==> config.mk <==
export PLATFORM = asap7
export DESIGN_NAME = tpi_bus_master_flat
export DESIGN_NICKNAME = d
export VERILOG_FILES = /design/src/rtl/tpi_bus_master_if.sv /design/src/rtl/tpi_bus_master.sv /design/src/flat_wrapper.sv
export SDC_FILE = /design/constraint.sdc
export NUM_CORES = 1
export LEC_CHECK = 0
export BUFFER_PORTS_ARGS = -buffer_cell BUFx4_ASAP7_75t_R
export CAP_MARGIN = 40
export CORE_ASPECT_RATIO = 0.75
export CORE_MARGIN = 1
export CORE_UTILIZATION = 25
export CORNER = BC
export DETAILED_ROUTE_END_ITERATION = 12
export GPL_TIMING_DRIVEN = 0
export HOLD_SLACK_MARGIN = 6.0
export PLACE_DENSITY = 0.46
export SLEW_MARGIN = 20
export SYNTH_ARGS = -nofsm -noshare
export SYNTH_HDL_FRONTEND = slang
export SYNTH_SLANG_ARGS = --single-unit
==> constraint.sdc <==
# times in ps, capacitances in fF
create_clock -name clock -period 220 [get_ports clock]
set_input_delay 44 -clock clock [delete_from_list [all_inputs] [get_ports clock]]
set_output_delay 44 -clock clock [all_outputs]
set_load 3 [all_outputs]
==> src/rtl/tpi_bus_master_if.sv <==
// Signal bundle between the TPI bus master, its controller and the
// 6525-style responder pins. The master modport is the initiator's view;
// the slave modport is the view of everything around it.
interface tpi_bus_master_if;
  // controller request / response
  logic       req_valid;
  logic       req_ready;
  logic [2:0] req_rs;
  logic       req_write;
  logic [7:0] req_wdata;
  logic       rsp_valid;
  logic [7:0] rsp_rdata;
  // interrupt vector delivery
  logic       irq_valid;
  logic [4:0] irq_vector;
  logic       irq_ack;
  // responder pins (data pad split into o/oe/i)
  logic       bus_cs_n;
  logic [2:0] bus_rs;
  logic       bus_write_n;
  logic [7:0] bus_data_o;
  logic       bus_data_oe;
  logic [7:0] bus_data_i;
  logic       bus_irq_n;

  modport master (
    input  req_valid, req_rs, req_write, req_wdata, irq_ack,
    input  bus_data_i, bus_irq_n,
    output req_ready, rsp_valid, rsp_rdata, irq_valid, irq_vector,
    output bus_cs_n, bus_rs, bus_write_n, bus_data_o, bus_data_oe
  );

  modport slave (
    output req_valid, req_rs, req_write, req_wdata, irq_ack,
    output bus_data_i, bus_irq_n,
    input  req_ready, rsp_valid, rsp_rdata, irq_valid, irq_vector,
    input  bus_cs_n, bus_rs, bus_write_n, bus_data_o, bus_data_oe
  );
endinterface

==> src/rtl/tpi_bus_master.sv <==
// Host-side initiator for the 6525-style TPI register bus.
// Turns single-register requests into SETUP/STROBE/HOLD/TURN bus cycles and,
// when enabled, reads the Active Interrupt Register (rs=7) on a falling IRQ,
// presenting AIR[4:0] as an interrupt vector. All outputs are registered.
module tpi_bus_master #(
  parameter int SETUP_CYCLES  = 1,
  parameter int STROBE_CYCLES = 2,
  parameter int HOLD_CYCLES   = 1,
  parameter int TURN_CYCLES   = 1,
  parameter bit AUTO_IRQ      = 1'b1
) (
  input logic               clock,
  input logic               _reset,
  tpi_bus_master_if.master  tpi
);

  // Phase length clamped to 1..16 and expressed as a down-counter load value.
  function automatic logic [3:0] phase_load(input int cycles);
    int len;
    len = (cycles < 1) ? 1 : ((cycles > 16) ? 16 : cycles);
    return 4'(len - 1);
  endfunction

  localparam logic [3:0] SETUP_LOAD  = phase_load(SETUP_CYCLES);
  localparam logic [3:0] STROBE_LOAD = phase_load(STROBE_CYCLES);
  localparam logic [3:0] HOLD_LOAD   = phase_load(HOLD_CYCLES);
  localparam logic [3:0] TURN_LOAD   = phase_load(TURN_CYCLES);
  localparam int         SYNC_STAGES = 2;
  localparam logic [2:0] AIR_RS      = 3'd7;

  typedef enum logic [2:0] {
    IDLE,
    SETUP,
    STROBE,
    HOLD,
    TURN
  } state_t;

  state_t           state_reg, state_next;
  logic [3:0]       cnt_reg, cnt_next;
  logic             auto_reg, auto_next;      // current transaction is an AIR auto-read
  logic             wr_reg, wr_next;          // current transaction is a write
  logic [7:0]       sample_reg, sample_next;  // byte captured at the end of STROBE
  logic [SYNC_STAGES-1:0] sync_reg;
  logic             armed_reg, armed_next;

  logic             cs_n_reg, cs_n_next;
  logic [2:0]       rs_reg, rs_next;
  logic             write_n_reg, write_n_next;
  logic [7:0]       data_o_reg, data_o_next;
  logic             oe_reg, oe_next;
  logic             req_ready_reg, req_ready_next;
  logic             rsp_valid_reg, rsp_valid_next;
  logic [7:0]       rsp_rdata_reg, rsp_rdata_next;
  logic             irq_valid_reg, irq_valid_next;
  logic [4:0]       irq_vector_reg, irq_vector_next;

  logic             irq_s;
  logic             irq_s_next;
  logic             trigger;
  logic             trigger_next;
  logic             start_auto;

  assign irq_s      = sync_reg[SYNC_STAGES-1];
  assign irq_s_next = sync_reg[SYNC_STAGES-2];

  // An AIR read is due when IRQ has been seen high since the last one, is now
  // low, and the previous vector has been consumed.
  assign trigger = AUTO_IRQ & armed_reg & ~irq_s & ~irq_valid_reg;

  // Two-flop synchronizer for the asynchronous responder IRQ (idle high).
  always_ff @(posedge clock or negedge _reset) begin
    if (!_reset) begin
      sync_reg <= '1;
    end else begin
      sync_reg <= {sync_reg[SYNC_STAGES-2:0], tpi.bus_irq_n};
    end
  end

  // State, phase counter, transaction latch and all registered outputs.
  always_ff @(posedge clock or negedge _reset) begin
    if (!_reset) begin
      state_reg      <= IDLE;
      cnt_reg        <= 4'd0;
      auto_reg       <= 1'b0;
      wr_reg         <= 1'b0;
      sample_reg     <= 8'd0;
      armed_reg      <= 1'b0;
      cs_n_reg       <= 1'b1;
      rs_reg         <= 3'd0;
      write_n_reg    <= 1'b1;
      data_o_reg     <= 8'd0;
      oe_reg         <= 1'b0;
      req_ready_reg  <= 1'b0;
      rsp_valid_reg  <= 1'b0;
      rsp_rdata_reg  <= 8'd0;
      irq_valid_reg  <= 1'b0;
      irq_vector_reg <= 5'd0;
    end else begin
      state_reg      <= state_next;
      cnt_reg        <= cnt_next;
      auto_reg       <= auto_next;
      wr_reg         <= wr_next;
      sample_reg     <= sample_next;
      armed_reg      <= armed_next;
      cs_n_reg       <= cs_n_next;
      rs_reg         <= rs_next;
      write_n_reg    <= write_n_next;
      data_o_reg     <= data_o_next;
      oe_reg         <= oe_next;
      req_ready_reg  <= req_ready_next;
      rsp_valid_reg  <= rsp_valid_next;
      rsp_rdata_reg  <= rsp_rdata_next;
      irq_valid_reg  <= irq_valid_next;
      irq_vector_reg <= irq_vector_next;
    end
  end

  // Next-state and next-output logic for the bus sequencer.
  always_comb begin
    state_next      = state_reg;
    cnt_next        = cnt_reg;
    auto_next       = auto_reg;
    wr_next         = wr_reg;
    sample_next     = sample_reg;
    cs_n_next       = cs_n_reg;
    rs_next         = rs_reg;
    write_n_next    = write_n_reg;
    data_o_next     = data_o_reg;
    oe_next         = oe_reg;
    rsp_valid_next  = 1'b0;
    rsp_rdata_next  = rsp_rdata_reg;
    irq_valid_next  = irq_valid_reg & ~tpi.irq_ack;
    irq_vector_next = irq_vector_reg;
    start_auto      = 1'b0;

    case (state_reg)
      IDLE: begin
        if (trigger) begin
          // Auto-read wins over a pending request, which simply waits.
          start_auto   = 1'b1;
          auto_next    = 1'b1;
          wr_next      = 1'b0;
          rs_next      = AIR_RS;
          write_n_next = 1'b1;
          oe_next      = 1'b0;
          cnt_next     = SETUP_LOAD;
          state_next   = SETUP;
        end else if (tpi.req_valid && req_ready_reg) begin
          auto_next    = 1'b0;
          wr_next      = tpi.req_write;
          rs_next      = tpi.req_rs;
          write_n_next = ~tpi.req_write;
          oe_next      = tpi.req_write;
          if (tpi.req_write) begin
            data_o_next = tpi.req_wdata;
          end
          cnt_next     = SETUP_LOAD;
          state_next   = SETUP;
        end
      end

      SETUP: begin
        // rs/write/data settle before _cs falls; the responder latches on that edge.
        if (cnt_reg == 4'd0) begin
          cs_n_next  = 1'b0;
          cnt_next   = STROBE_LOAD;
          state_next = STROBE;
        end else begin
          cnt_next = cnt_reg - 4'd1;
        end
      end

      STROBE: begin
        if (cnt_reg == 4'd0) begin
          // Read data is taken on the edge that ends the strobe.
          sample_next = tpi.bus_data_i;
          cs_n_next   = 1'b1;
          cnt_next    = HOLD_LOAD;
          state_next  = HOLD;
        end else begin
          cnt_next = cnt_reg - 4'd1;
        end
      end

      HOLD: begin
        if (cnt_reg == 4'd0) begin
          write_n_next = 1'b1;
          oe_next      = 1'b0;
          cnt_next     = TURN_LOAD;
          state_next   = TURN;
          if (auto_reg) begin
            // A zero vector is a spurious interrupt and is not reported.
            irq_vector_next = sample_reg[4:0];
            irq_valid_next  = (sample_reg[4:0] != 5'd0);
          end else begin
            rsp_valid_next = 1'b1;
            if (!wr_reg) begin
              rsp_rdata_next = sample_reg;
            end
          end
        end else begin
          cnt_next = cnt_reg - 4'd1;
        end
      end

      TURN: begin
        if (cnt_reg == 4'd0) begin
          state_next = IDLE;
        end else begin
          cnt_next = cnt_reg - 4'd1;
        end
      end

      default: begin
        state_next = IDLE;
      end
    endcase

    // Re-arm only after IRQ is seen high, so the stale synchronized low left
    // over from one interrupt cannot pop the responder's AIR stack twice.
    if (irq_s) begin
      armed_next = 1'b1;
    end else if (start_auto) begin
      armed_next = 1'b0;
    end else begin
      armed_next = armed_reg;
    end

    // req_ready is registered, so it is derived from the next-cycle view of
    // the same condition that IDLE will evaluate.
    trigger_next   = AUTO_IRQ & armed_next & ~irq_s_next & ~irq_valid_next;
    req_ready_next = (state_next == IDLE) & ~trigger_next;
  end

  assign tpi.req_ready   = req_ready_reg;
  assign tpi.rsp_valid   = rsp_valid_reg;
  assign tpi.rsp_rdata   = rsp_rdata_reg;
  assign tpi.irq_valid   = irq_valid_reg;
  assign tpi.irq_vector  = irq_vector_reg;
  assign tpi.bus_cs_n    = cs_n_reg;
  assign tpi.bus_rs      = rs_reg;
  assign tpi.bus_write_n = write_n_reg;
  assign tpi.bus_data_o  = data_o_reg;
  assign tpi.bus_data_oe = oe_reg;

endmodule

==> src/flat_wrapper.sv <==
// flat-port wrapper written by rule: the top's interface ports become plain ports
module tpi_bus_master_flat 
#(
  parameter int SETUP_CYCLES  = 1,
  parameter int STROBE_CYCLES = 2,
  parameter int HOLD_CYCLES   = 1,
  parameter int TURN_CYCLES   = 1,
  parameter bit AUTO_IRQ      = 1'b1
)
  (clock, _reset, tpi_req_valid, tpi_req_rs, tpi_req_write, tpi_req_wdata, tpi_irq_ack, tpi_bus_data_i, tpi_bus_irq_n, tpi_req_ready, tpi_rsp_valid, tpi_rsp_rdata, tpi_irq_valid, tpi_irq_vector, tpi_bus_cs_n, tpi_bus_rs, tpi_bus_write_n, tpi_bus_data_o, tpi_bus_data_oe);
  tpi_bus_master_if tpi_i ();
  input logic clock;
  input logic _reset;
  input wire logic [$bits(tpi_i.req_valid)-1:0] tpi_req_valid;
  input wire logic [$bits(tpi_i.req_rs)-1:0] tpi_req_rs;
  input wire logic [$bits(tpi_i.req_write)-1:0] tpi_req_write;
  input wire logic [$bits(tpi_i.req_wdata)-1:0] tpi_req_wdata;
  input wire logic [$bits(tpi_i.irq_ack)-1:0] tpi_irq_ack;
  input wire logic [$bits(tpi_i.bus_data_i)-1:0] tpi_bus_data_i;
  input wire logic [$bits(tpi_i.bus_irq_n)-1:0] tpi_bus_irq_n;
  output wire logic [$bits(tpi_i.req_ready)-1:0] tpi_req_ready;
  output wire logic [$bits(tpi_i.rsp_valid)-1:0] tpi_rsp_valid;
  output wire logic [$bits(tpi_i.rsp_rdata)-1:0] tpi_rsp_rdata;
  output wire logic [$bits(tpi_i.irq_valid)-1:0] tpi_irq_valid;
  output wire logic [$bits(tpi_i.irq_vector)-1:0] tpi_irq_vector;
  output wire logic [$bits(tpi_i.bus_cs_n)-1:0] tpi_bus_cs_n;
  output wire logic [$bits(tpi_i.bus_rs)-1:0] tpi_bus_rs;
  output wire logic [$bits(tpi_i.bus_write_n)-1:0] tpi_bus_write_n;
  output wire logic [$bits(tpi_i.bus_data_o)-1:0] tpi_bus_data_o;
  output wire logic [$bits(tpi_i.bus_data_oe)-1:0] tpi_bus_data_oe;
  assign tpi_i.req_valid = tpi_req_valid;
  assign tpi_i.req_rs = tpi_req_rs;
  assign tpi_i.req_write = tpi_req_write;
  assign tpi_i.req_wdata = tpi_req_wdata;
  assign tpi_i.irq_ack = tpi_irq_ack;
  assign tpi_i.bus_data_i = tpi_bus_data_i;
  assign tpi_i.bus_irq_n = tpi_bus_irq_n;
  assign tpi_req_ready = tpi_i.req_ready;
  assign tpi_rsp_valid = tpi_i.rsp_valid;
  assign tpi_rsp_rdata = tpi_i.rsp_rdata;
  assign tpi_irq_valid = tpi_i.irq_valid;
  assign tpi_irq_vector = tpi_i.irq_vector;
  assign tpi_bus_cs_n = tpi_i.bus_cs_n;
  assign tpi_bus_rs = tpi_i.bus_rs;
  assign tpi_bus_write_n = tpi_i.bus_write_n;
  assign tpi_bus_data_o = tpi_i.bus_data_o;
  assign tpi_bus_data_oe = tpi_i.bus_data_oe;
  tpi_bus_master #(.SETUP_CYCLES(SETUP_CYCLES), .STROBE_CYCLES(STROBE_CYCLES), .HOLD_CYCLES(HOLD_CYCLES), .TURN_CYCLES(TURN_CYCLES), .AUTO_IRQ(AUTO_IRQ)) u_core (.clock(clock), ._reset(_reset), .tpi(tpi_i));
endmodule
==> impl_metrics.yaml, run 1 <==
run_status:
  status: "complete, no violations"
grt:
  grt_pass1_vias: 2245
  grt.overflow.total: 0
  grtUsageTotal_pct: 4.627
  grt_start_max_net_pins: 51
  grt_first_pass_wirelength_mm: 1.127
timing:
  setup_viol_count_final: 0
  period_share_pct: 91.43
  finalHoldViolations: 0
  skew_ps: 2.767
  timing.setup.tns_ps: 0
  fmax_ghz: 4.971
  finalMaxSlewViolations: 0
  grt_setup_unrepaired: "no"
  finalWorstPathRequiredPeriod_ps: 201.2
  tightest_slew_ps: 111.5
  timing.slew.headroom_pct: 65.15
clocking:
  cts_tree: "built"
  h_tree_depth: 2
  clock-root-buffer: "BUFx4"
  clk_pin_slew_ps: 21
  tritoncts_num_sinks: 50
  clock_latency_of_the_later_clocked_register_in_the_worst_skew_pair_ps: 45
  numCtsBuffers: 5
  clockBufferDepth: 2
  postCtsResizedCells: 0
finish:
  antenna-diode-count: 0
  final-instance-count-excl-fill: 417
  areaGrowthSynthToFinish_pct: 30.06
  final_layout_size_suffix_gt1_share_pct: 31.49
  nets: 368
  final_cell_mix: "59 x BUFx4, 50 x DFFASRHQNx1, 50 x TIEHIx1"
  design_area_um2: 45.74
  layout_commonest_cell: "BUFx4"
  post-route-util_pct: 33.51
logic_synthesis:
  postSynthRegisterBits: 50
  postSynth.asyncResetShare_pct: 100.0
  netlist_area_um2: 35.17
  synth.distinct_cells: 34
  synth_comb_area_leader: "compound AO/OA/AOI/OAI gates"
  synth_adder_area_share_pct: 0.3731
  synthDominantCellAreaShare_pct: 53.90
  synthFlopType: "DFFASRHQNx1"
  synth_area_leader_cell: "DFFASRHQNx1"
  synth_area_leaders: "DFFASRHQNx1 54%, OA21x2 5.8%, NAND2x1 5.5%"
  share_of_the_synthesized_netlist_area_taken_by_xor_and_xnor_gates_pct: 0.4561
  ys_seq_area_share_pct: 53.90
  post_synthesis_simple_gate_area_fraction_pct: 17.83
  syn-instance-count: 232
  post_synth.cell_area_avg_um2: 0.1516
  synth.yosys.warnings: 1
  synth_compound_gate_area_share_pct: 18.37
place:
  placement.cell_area_um2: 44.98
  hpwl_um: 512.7
  routabilityCongestion: 0.5628
  port_buffers: 54
  numPlacedInstances: 409
critical_path:
  crit-reg2reg-launch: "u_core.state_reg[2]"
  critical_path_peak_fanout: 10
  timing.critical_path.to: "u_core.tpi.rsp_rdata[6]"
  worst_setup_path_start: "u_core.state_reg[2]"
  worst_path_most_repeated_cell: "BUFx6f"
  r2r_cells: 5
  timing.critical_path.required_ps: 252
  cp-end-kind: "flip-flop"
  worstSetupPathType: "reg -> reg"
  cell_by_cell_listing_of_the_critical_path: "AND5x2 -> AND4x1 -> BUFx6f -> BUFx6f -> OA21x2"
  r2r_setup_slack_ps: 19
  crit_arrival_ps: 233
  start_kind: "flip-flop"
  critical_path_cell_with_the_highest_stage_delay: "DFFASRHQNx1"
  crit_path_max_incr_delay_ps: 59
  timing.rr.end: "u_core.tpi.rsp_rdata[6]"
routing:
  detail_route.wl_per_cell_um: 1.710
  wl_um: 713
  antenna_left: 0
  via_count: 2410
  firstDrtPassIters: 4
  detail_route.iter0.violations: 60
  drc: 0
  m4_wirelength_um: 58
  wl_m2_um: 323
  vias_per_cell: 5.779
  wl_m3_um: 303
floorplanning:
  initial_core_util_pct: 25.77
  die_y_um: 12.27
  num_rows: 37
  die-area_um2: 192.6
  core_region_area_um2: 136.5
  io_pins: 55
  die_w_um: 15.70
power:
  vdd_ir_drop_max_mv: 5.689
  static_leakage_power_nw: 22.09
  total_power_mw: 1.790
  pwr_density_cell_mw_per_mm2: 39130
min_path:
  holdCritPathClass: "in -> async"
job:
  maxcap_violations: 0
-- routing by layer --
layer | GRT usage (%) | up-vias | share of wire [%]
M2 | 11.66 | 1328 | 45
M6 | 0 | 0 | 0
M7 | 0 | - | 0
M5 | 1.556 | 0 | 3.9
M4 | 1.843 | 33 | 8.1
M3 | 7.854 | 122 | 42
M1 | - | 927 | -
-- logic make-up after synthesis --
group / after synthesis
AO/OA/AOI/OAI: 60
XOR/XNOR: 1
adder cells (fa/ha/maj): 1
buffers and inverters: 53
flip-flops: 50
other: 1
AND/OR/NAND/NOR: 66
-- cells in the mapped netlist (4+ instances only) --
master	number
AO221x1	5
BUFx2	4
INVx1	42
BUFx6f	4
DFFASRHQNx1	50
AND3x1	14
OA21x2	20
NAND2x1	22
NOR2x1	13
AO21x1	20
OR3x1	4
-- where the power goes --
| part | total, mW | internal, mW | switching [mW] | leakage (nW) |
|---|---|---|---|---|
| logic | 0.977 | 0.502 | 0.475 | 15.9 |
| clock network | 0.176 | 0.0614 | 0.115 | 0.511 |
| registers | 0.636 | 0.536 | 0.100 | 5.69 |
| total | 1.79 | 1.10 | 0.691 | 22.1 |
-- critical path, delay by kind of cell (launching register included) --
kind | cells | cell delay (ps)
buf+inv | 2 | 34
simple gates | 2 | 75
flops | 1 | 59
compound gates | 1 | 17
-- per-stage QoR --
stage               hold slack (ps)  worst slack (ps)
floorplan                     18.21             38.42
global placement              33.66             24.25
detailed placement            33.95             22.82
CTS                           12.37             20.03
global route                  10.67             14.12
finish                        12.20             18.85
-- worst min-delay path by stage --
stage                       startpoint              endpoint  slack (ps)
CTS                      tpi_bus_irq_n    u_core.sync_reg[0]          12
global placement    u_core.sync_reg[0]    u_core.sync_reg[1]          34
finish                          _reset  u_core.sample_reg[6]          12
floorplan                       _reset    u_core.sync_reg[0]          18
global route             tpi_bus_irq_n    u_core.sync_reg[0]          11
detailed placement  u_core.sync_reg[0]    u_core.sync_reg[1]          34
-- layout make-up --
cell class	count	area [µm²]
Timing Repair Buffer	55	5.584
Tap cell	74	2.158
Sequential cell	50	18.95
Clock inverter	2	0.1750
Inverter	42	1.837
Fill cell	691	90.75
Clock buffer	5	0.5103
Tie cell	50	2.187
Buffer	11	1.312
Multi-Input combinational cell	128	13.02
-- timing repair --
| item | in CTS | in global routing |
|---|---|---|
| endpoints found under the setup margin | 0 | 0 |
| setup buffers | 0 | 0 |
| hold buffers | 1 | 0 |
| endpoints found under the hold margin | 1 | 0 |
Note: power is estimated with default switching activity, not from simulation.
==> run 2: changes to the inputs <==
BUFFER_PORTS_ARGS = -buffer_cell BUFx2_ASAP7_75t_R   (was -buffer_cell BUFx4_ASAP7_75t_R)
clock period = 225 ps   (was 220 ps; I/O delays follow)
==> impl_metrics.yaml, run 2 (synthesis gave the netlist of run 1 again) <==
routing:
  drc: 0
  via_count: 2395
  m4_wirelength_um: 50
  detail_route.wl_per_cell_um: 1.697
  top_layer: "M5"
  detail_route.iter0.violations: 58
  firstDrtPassIters: 2
  antenna_left: 0
  wl_m3_um: 302
  wl_m2_um: 324
  vias_per_cell: 5.716
  wl_um: 711
place:
  place_ws_ps: 29.28
  hpwl_um: 516.9
  numPlacedInstances: 409
  placement.cell_area_um2: 43.40
  routabilityCongestion: 0.5584
  port_buffers: 54
clocking:
  cts_setup_buffers: 0
  clock_latency_of_the_later_clocked_register_in_the_worst_skew_pair_ps: 45
  clockBufferDepth: 2
  postCtsResizedCells: 0
  clock-root-buffer: "BUFx4"
  clk_pin_slew_ps: 23
  h_tree_depth: 2
  cts_tree: "built"
  numCtsBuffers: 5
  tritoncts_num_sinks: 50
critical_path:
  crit_arrival_ps: 231
  start_kind: "flip-flop"
  cp-end-kind: "flip-flop"
  critical_path_cell_with_the_highest_stage_delay: "DFFASRHQNx1"
  timing.critical_path.required_ps: 257
  critical_path_peak_fanout: 10
  cell_by_cell_listing_of_the_critical_path: "AND5x2 -> AND4x1 -> BUFx6f -> BUFx6f -> OA21x2"
  crit_path_max_incr_delay_ps: 57
  path_delay_family: "simple AND/OR/NAND/NOR gates"
  worst_path_most_repeated_cell: "BUFx6f"
  critPathBufInv: 2
  worstSetupPathType: "reg -> reg"
floorplanning:
  initial_core_util_pct: 25.77
  num_rows: 37
  die_w_um: 15.70
  die_y_um: 12.27
  core_region_area_um2: 136.5
  die-area_um2: 192.6
  io_pins: 55
finish:
  antenna-diode-count: 0
  layout_commonest_cell: "BUFx2"
  final-instance-count-excl-fill: 419
  layout.filler_cells: 654
  design_area_um2: 44.88
  final_layout_size_suffix_gt1_share_pct: 31.88
  nets: 369
  areaGrowthSynthToFinish_pct: 27.61
  final_cell_mix: "59 x BUFx2, 50 x DFFASRHQNx1, 50 x TIEHIx1"
grt:
  grt.overflow.total: 0
  grt_pass1_vias: 2276
  grt_first_pass_wirelength_mm: 1.154
  grtUsageTotal_pct: 4.700
  grt_start_max_net_pins: 51
timing:
  timing.setup.tns_ps: 0
  finalWorstPathRequiredPeriod_ps: 198.6
  finalHoldViolations: 0
  skew_ps: 3.034
  timing.slew.headroom_pct: 76.02
  finalMaxSlewViolations: 0
  grt_setup_unrepaired: "no"
  fmax_ghz: 5.035
  period_share_pct: 88.27
  setup_viol_count_final: 0
  tightest_slew_ps: 76.75
  crit_path_setup_slack_layout_ps: 26.40
power:
  comb_power_share_pct: 52.0
  p_int_mw: 1.031
  power.share.clock_pct: 11.6
  vdd_ir_drop_max_mv: 5.161
  static_leakage_power_nw: 20.73
  fraction_of_power_spent_switching_nets_pct: 39.70
  switching_power_mw: 0.6787
  pwr_density_cell_mw_per_mm2: 38090
  share_of_total_power_in_sequential_cells_pct: 36.4
run_status:
  status: "complete, no violations"
job:
  maxcap_violations: 0
min_path:
  holdCritPathClass: "in -> async"
-- run 2: cell count changes in the layout (fill, tap and decap cells not counted), sizes merged --
cell,before,now
CKINVDC,0,1
INV,44,43
BUF,71,73
-- run 2: timing repair --
action	4_1_cts	5_1_grt
setup endpoints to repair	0	0
hold buffers	1	0
endpoints found under the hold margin	1	0
-- run 2: power by group through the flow --
stage                     sequential [mW]  combinational (mW)  clock, mW
after CTS                           0.624               0.895      0.204
after global placement              0.634               0.892          0
final                               0.623               0.889      0.198
after detailed placement            0.635               0.891          0
after floorplan                     0.622               0.712          0
after global routing                0.634               0.937      0.214
-- run 2: worst paths after layout --
check                                    from                       to  slack [ps]  cells after the start
setup reg to reg            u_core.cnt_reg[2]  u_core.tpi.rsp_rdata[6]          26                      5
hold reg to reg            u_core.sync_reg[0]       u_core.sync_reg[1]          33                      1
hold / removal                         _reset  u_core.tpi.rsp_rdata[6]           9                      1
min in group clock              tpi_bus_irq_n       u_core.sync_reg[0]           9                      2
setup / recovery            u_core.cnt_reg[2]  u_core.tpi.rsp_rdata[6]          26                      5
max in group asynchronous              _reset   u_core.tpi.bus_write_n         148                      2
-- run 2: worst register-to-register path, stage by stage, from the launching register on --
cell and delay [ps]:
DFFASRHQNx1 57, AND5x2 46, AND4x1 29, BUFx6f 18
BUFx6f 17, OA21x2 19
-- run 2: cell type report --
| type | count | area [µm²] | share of cell area, % |
|---|---|---|---|
| Clock buffer | 6 | 0.6853 | 1.527 |
| Clock inverter | 2 | 0.3937 | 0.8772 |
| Tie cell | 50 | 2.187 | 4.873 |
| Inverter | 42 | 1.837 | 4.094 |
| Buffer | 11 | 1.312 | 2.924 |
| Multi-Input combinational cell | 128 | 13.02 | 29.01 |
| Timing Repair Buffer | 56 | 4.330 | 9.649 |
| Sequential cell | 50 | 18.95 | 42.24 |
| Tap cell | 74 | 2.158 | 4.808 |
-- run 2: per-layer routing --
layer	up-vias	GRT usage [%]
M6	0	0
M3	104	7.998
M7	-	0
M2	1328	11.74
M1	930	-
M5	0	1.621
M4	33	1.925
-- run 2: through the flow --
step	utilization (%)	hold WS [ps]	power, mW
after floorplan	-	19.21	1.334
after global placement	31.80	33.63	1.527
after detailed placement	31.80	33.68	1.527
after CTS	32.65	8.424	1.723
after global routing	32.88	7.489	1.784
final	32.88	8.797	1.709
==> run 3: changes to the inputs <==
CORE_UTILIZATION = 28   (was 25)
PLACE_DENSITY = 0.5   (was 0.46)
==> impl_metrics.yaml, run 3 (synthesis gave the netlist of run 1 again) <==
place:
  routabilityCongestion: 0.5435
  placement.cell_area_um2: 43.29
  port_buffers: 54
  hpwl_um: 495.9
  place_ws_ps: 27.86
timing:
  fmax_ghz: 5.003
  timing.setup.tns_ps: 0
  finalWorstPathRequiredPeriod_ps: 199.9
  tightest_slew_ps: 80.08
  skew_ps: 4.110
  grt_setup_unrepaired: "no"
  crit_path_setup_slack_layout_ps: 25.11
  timing.slew.headroom_pct: 74.97
  finalHoldViolations: 0
  finalMaxSlewViolations: 0
  setup_viol_count_final: 0
  period_share_pct: 88.84
finish:
  post-route-util_pct: 36.38
  nets: 369
  layout.filler_cells: 658
  final_layout_size_suffix_gt1_share_pct: 31.69
  final_cell_mix: "59 x BUFx2, 50 x DFFASRHQNx1, 50 x TIEHIx1"
  design_area_um2: 44.37
  layout_commonest_cell: "BUFx2"
  areaGrowthSynthToFinish_pct: 26.16
  antenna-diode-count: 0
grt:
  grt.overflow.total: 0
  grtUsageTotal_pct: 4.973
  grt_pass1_vias: 2243
  grt_first_pass_wirelength_mm: 1.107
  grt_start_max_net_pins: 51
critical_path:
  cp-end-kind: "flip-flop"
  critical_path_peak_fanout: 10
  crit-reg2reg-launch: "u_core.state_reg[2]"
  worst_setup_path_start: "u_core.state_reg[2]"
  worstSetupPathType: "reg -> reg"
  crit_arrival_ps: 231
  r2r_setup_slack_ps: 25
  timing.critical_path.required_ps: 256
  start_kind: "flip-flop"
routing:
  drc: 0
  detail_route.iter0.violations: 42
  wl_m3_um: 289
  via_count: 2393
  wl_um: 684
  wl_m2_um: 303
  firstDrtPassIters: 4
  detail_route.wl_per_cell_um: 1.652
  antenna_left: 0
  vias_per_cell: 5.780
  m4_wirelength_um: 61
clocking:
  h_tree_depth: 2
  tritoncts_num_sinks: 50
  postCtsHoldBufs: 1
  clk_pin_slew_ps: 20
  cts_tree: "built"
  clock-root-buffer: "BUFx4"
  postCtsResizedCells: 0
  cts_setup_buffers: 0
  numCtsBuffers: 5
  clockBufferDepth: 2
  clock_latency_of_the_later_clocked_register_in_the_worst_skew_pair_ps: 45
floorplanning:
  die_w_um: 14.94
  num_rows: 35
  die_y_um: 11.71
  io_pins: 55
  die-area_um2: 174.9
  core_region_area_um2: 122.0
  initial_core_util_pct: 28.83
min_path:
  holdCritPathClass: "in -> async"
power:
  vdd_ir_drop_max_mv: 6.120
  static_leakage_power_nw: 20.56
  pwr_density_cell_mw_per_mm2: 37910
run_status:
  status: "complete, no violations"
job:
  maxcap_violations: 0
run 3: changes by cell type in the layout (fill, tap and decap cells not counted), sizes merged:
cell / change
CKINVDC: -1
INV: +1
BUF: -1
run 3: final cells by class:
cell class,instances,area (µm²),area share (%)
plain buffers,11,1.312,2.958
clock buffers,5,0.5103,1.150
clock inverters,2,0.1750,0.3943
inverters,42,1.837,4.141
multi-input cells,128,13.02,29.35
flip-flops and latches,50,18.95,42.72
well taps,70,2.041,4.601
tie cells,50,2.187,4.929
repair buffers,56,4.330,9.760
run 3: final timing paths:
kind                       cells after the start                       to
max reg2reg                                    5  u_core.tpi.rsp_rdata[5]
min reg2reg                                    1       u_core.sync_reg[1]
min in group clock                             2       u_core.sync_reg[0]
min                                            1     u_core.sample_reg[6]
max                                            5  u_core.tpi.rsp_rdata[5]
max in group asynchronous                      2   u_core.tpi.bus_write_n
run 3: power breakdown:
group | internal [mW] | switching [mW] | leakage, nW | total, mW
sequential | 0.524 | 0.0977 | 5.69 | 0.622
combinational | 0.426 | 0.463 | 14.4 | 0.890
clock | 0.0600 | 0.110 | 0.511 | 0.170
run 3: metal layers:
| layer | up-vias | part of all wire [%] | GRT usage [%] |
|---|---|---|---|
| M5 | 0 | 4.2 | 1.607 |
| M1 | 929 | - | - |
| M4 | 32 | 8.9 | 2.191 |
| M6 | 0 | 0 | 0 |
| M7 | - | 0 | 0 |
| M2 | 1307 | 44 | 12.13 |
| M3 | 125 | 42 | 8.640 |
run 3: per-stage QoR:
| stage | total power [mW] | instances | hold WS [ps] |
|---|---|---|---|
| 2_1_floorplan | 1.334 | 281 | 19.21 |
| 3_3_place_gp | 1.524 | 405 | 33.91 |
| 3_5_place_dp | 1.527 | 405 | 34.16 |
| 4_1_cts | 1.697 | 413 | 8.808 |
| 5_1_grt | 1.755 | 414 | 6.875 |
| 6_report | 1.682 | 414 | 8.660 |
run 3: worst max-delay path, cell delays in order (launching register included):
cell         delay (ps)
DFFASRHQNx1          58
AND5x2               46
AND4x1               29
BUFx6f               18
BUFx6f               16
OA21x2               17
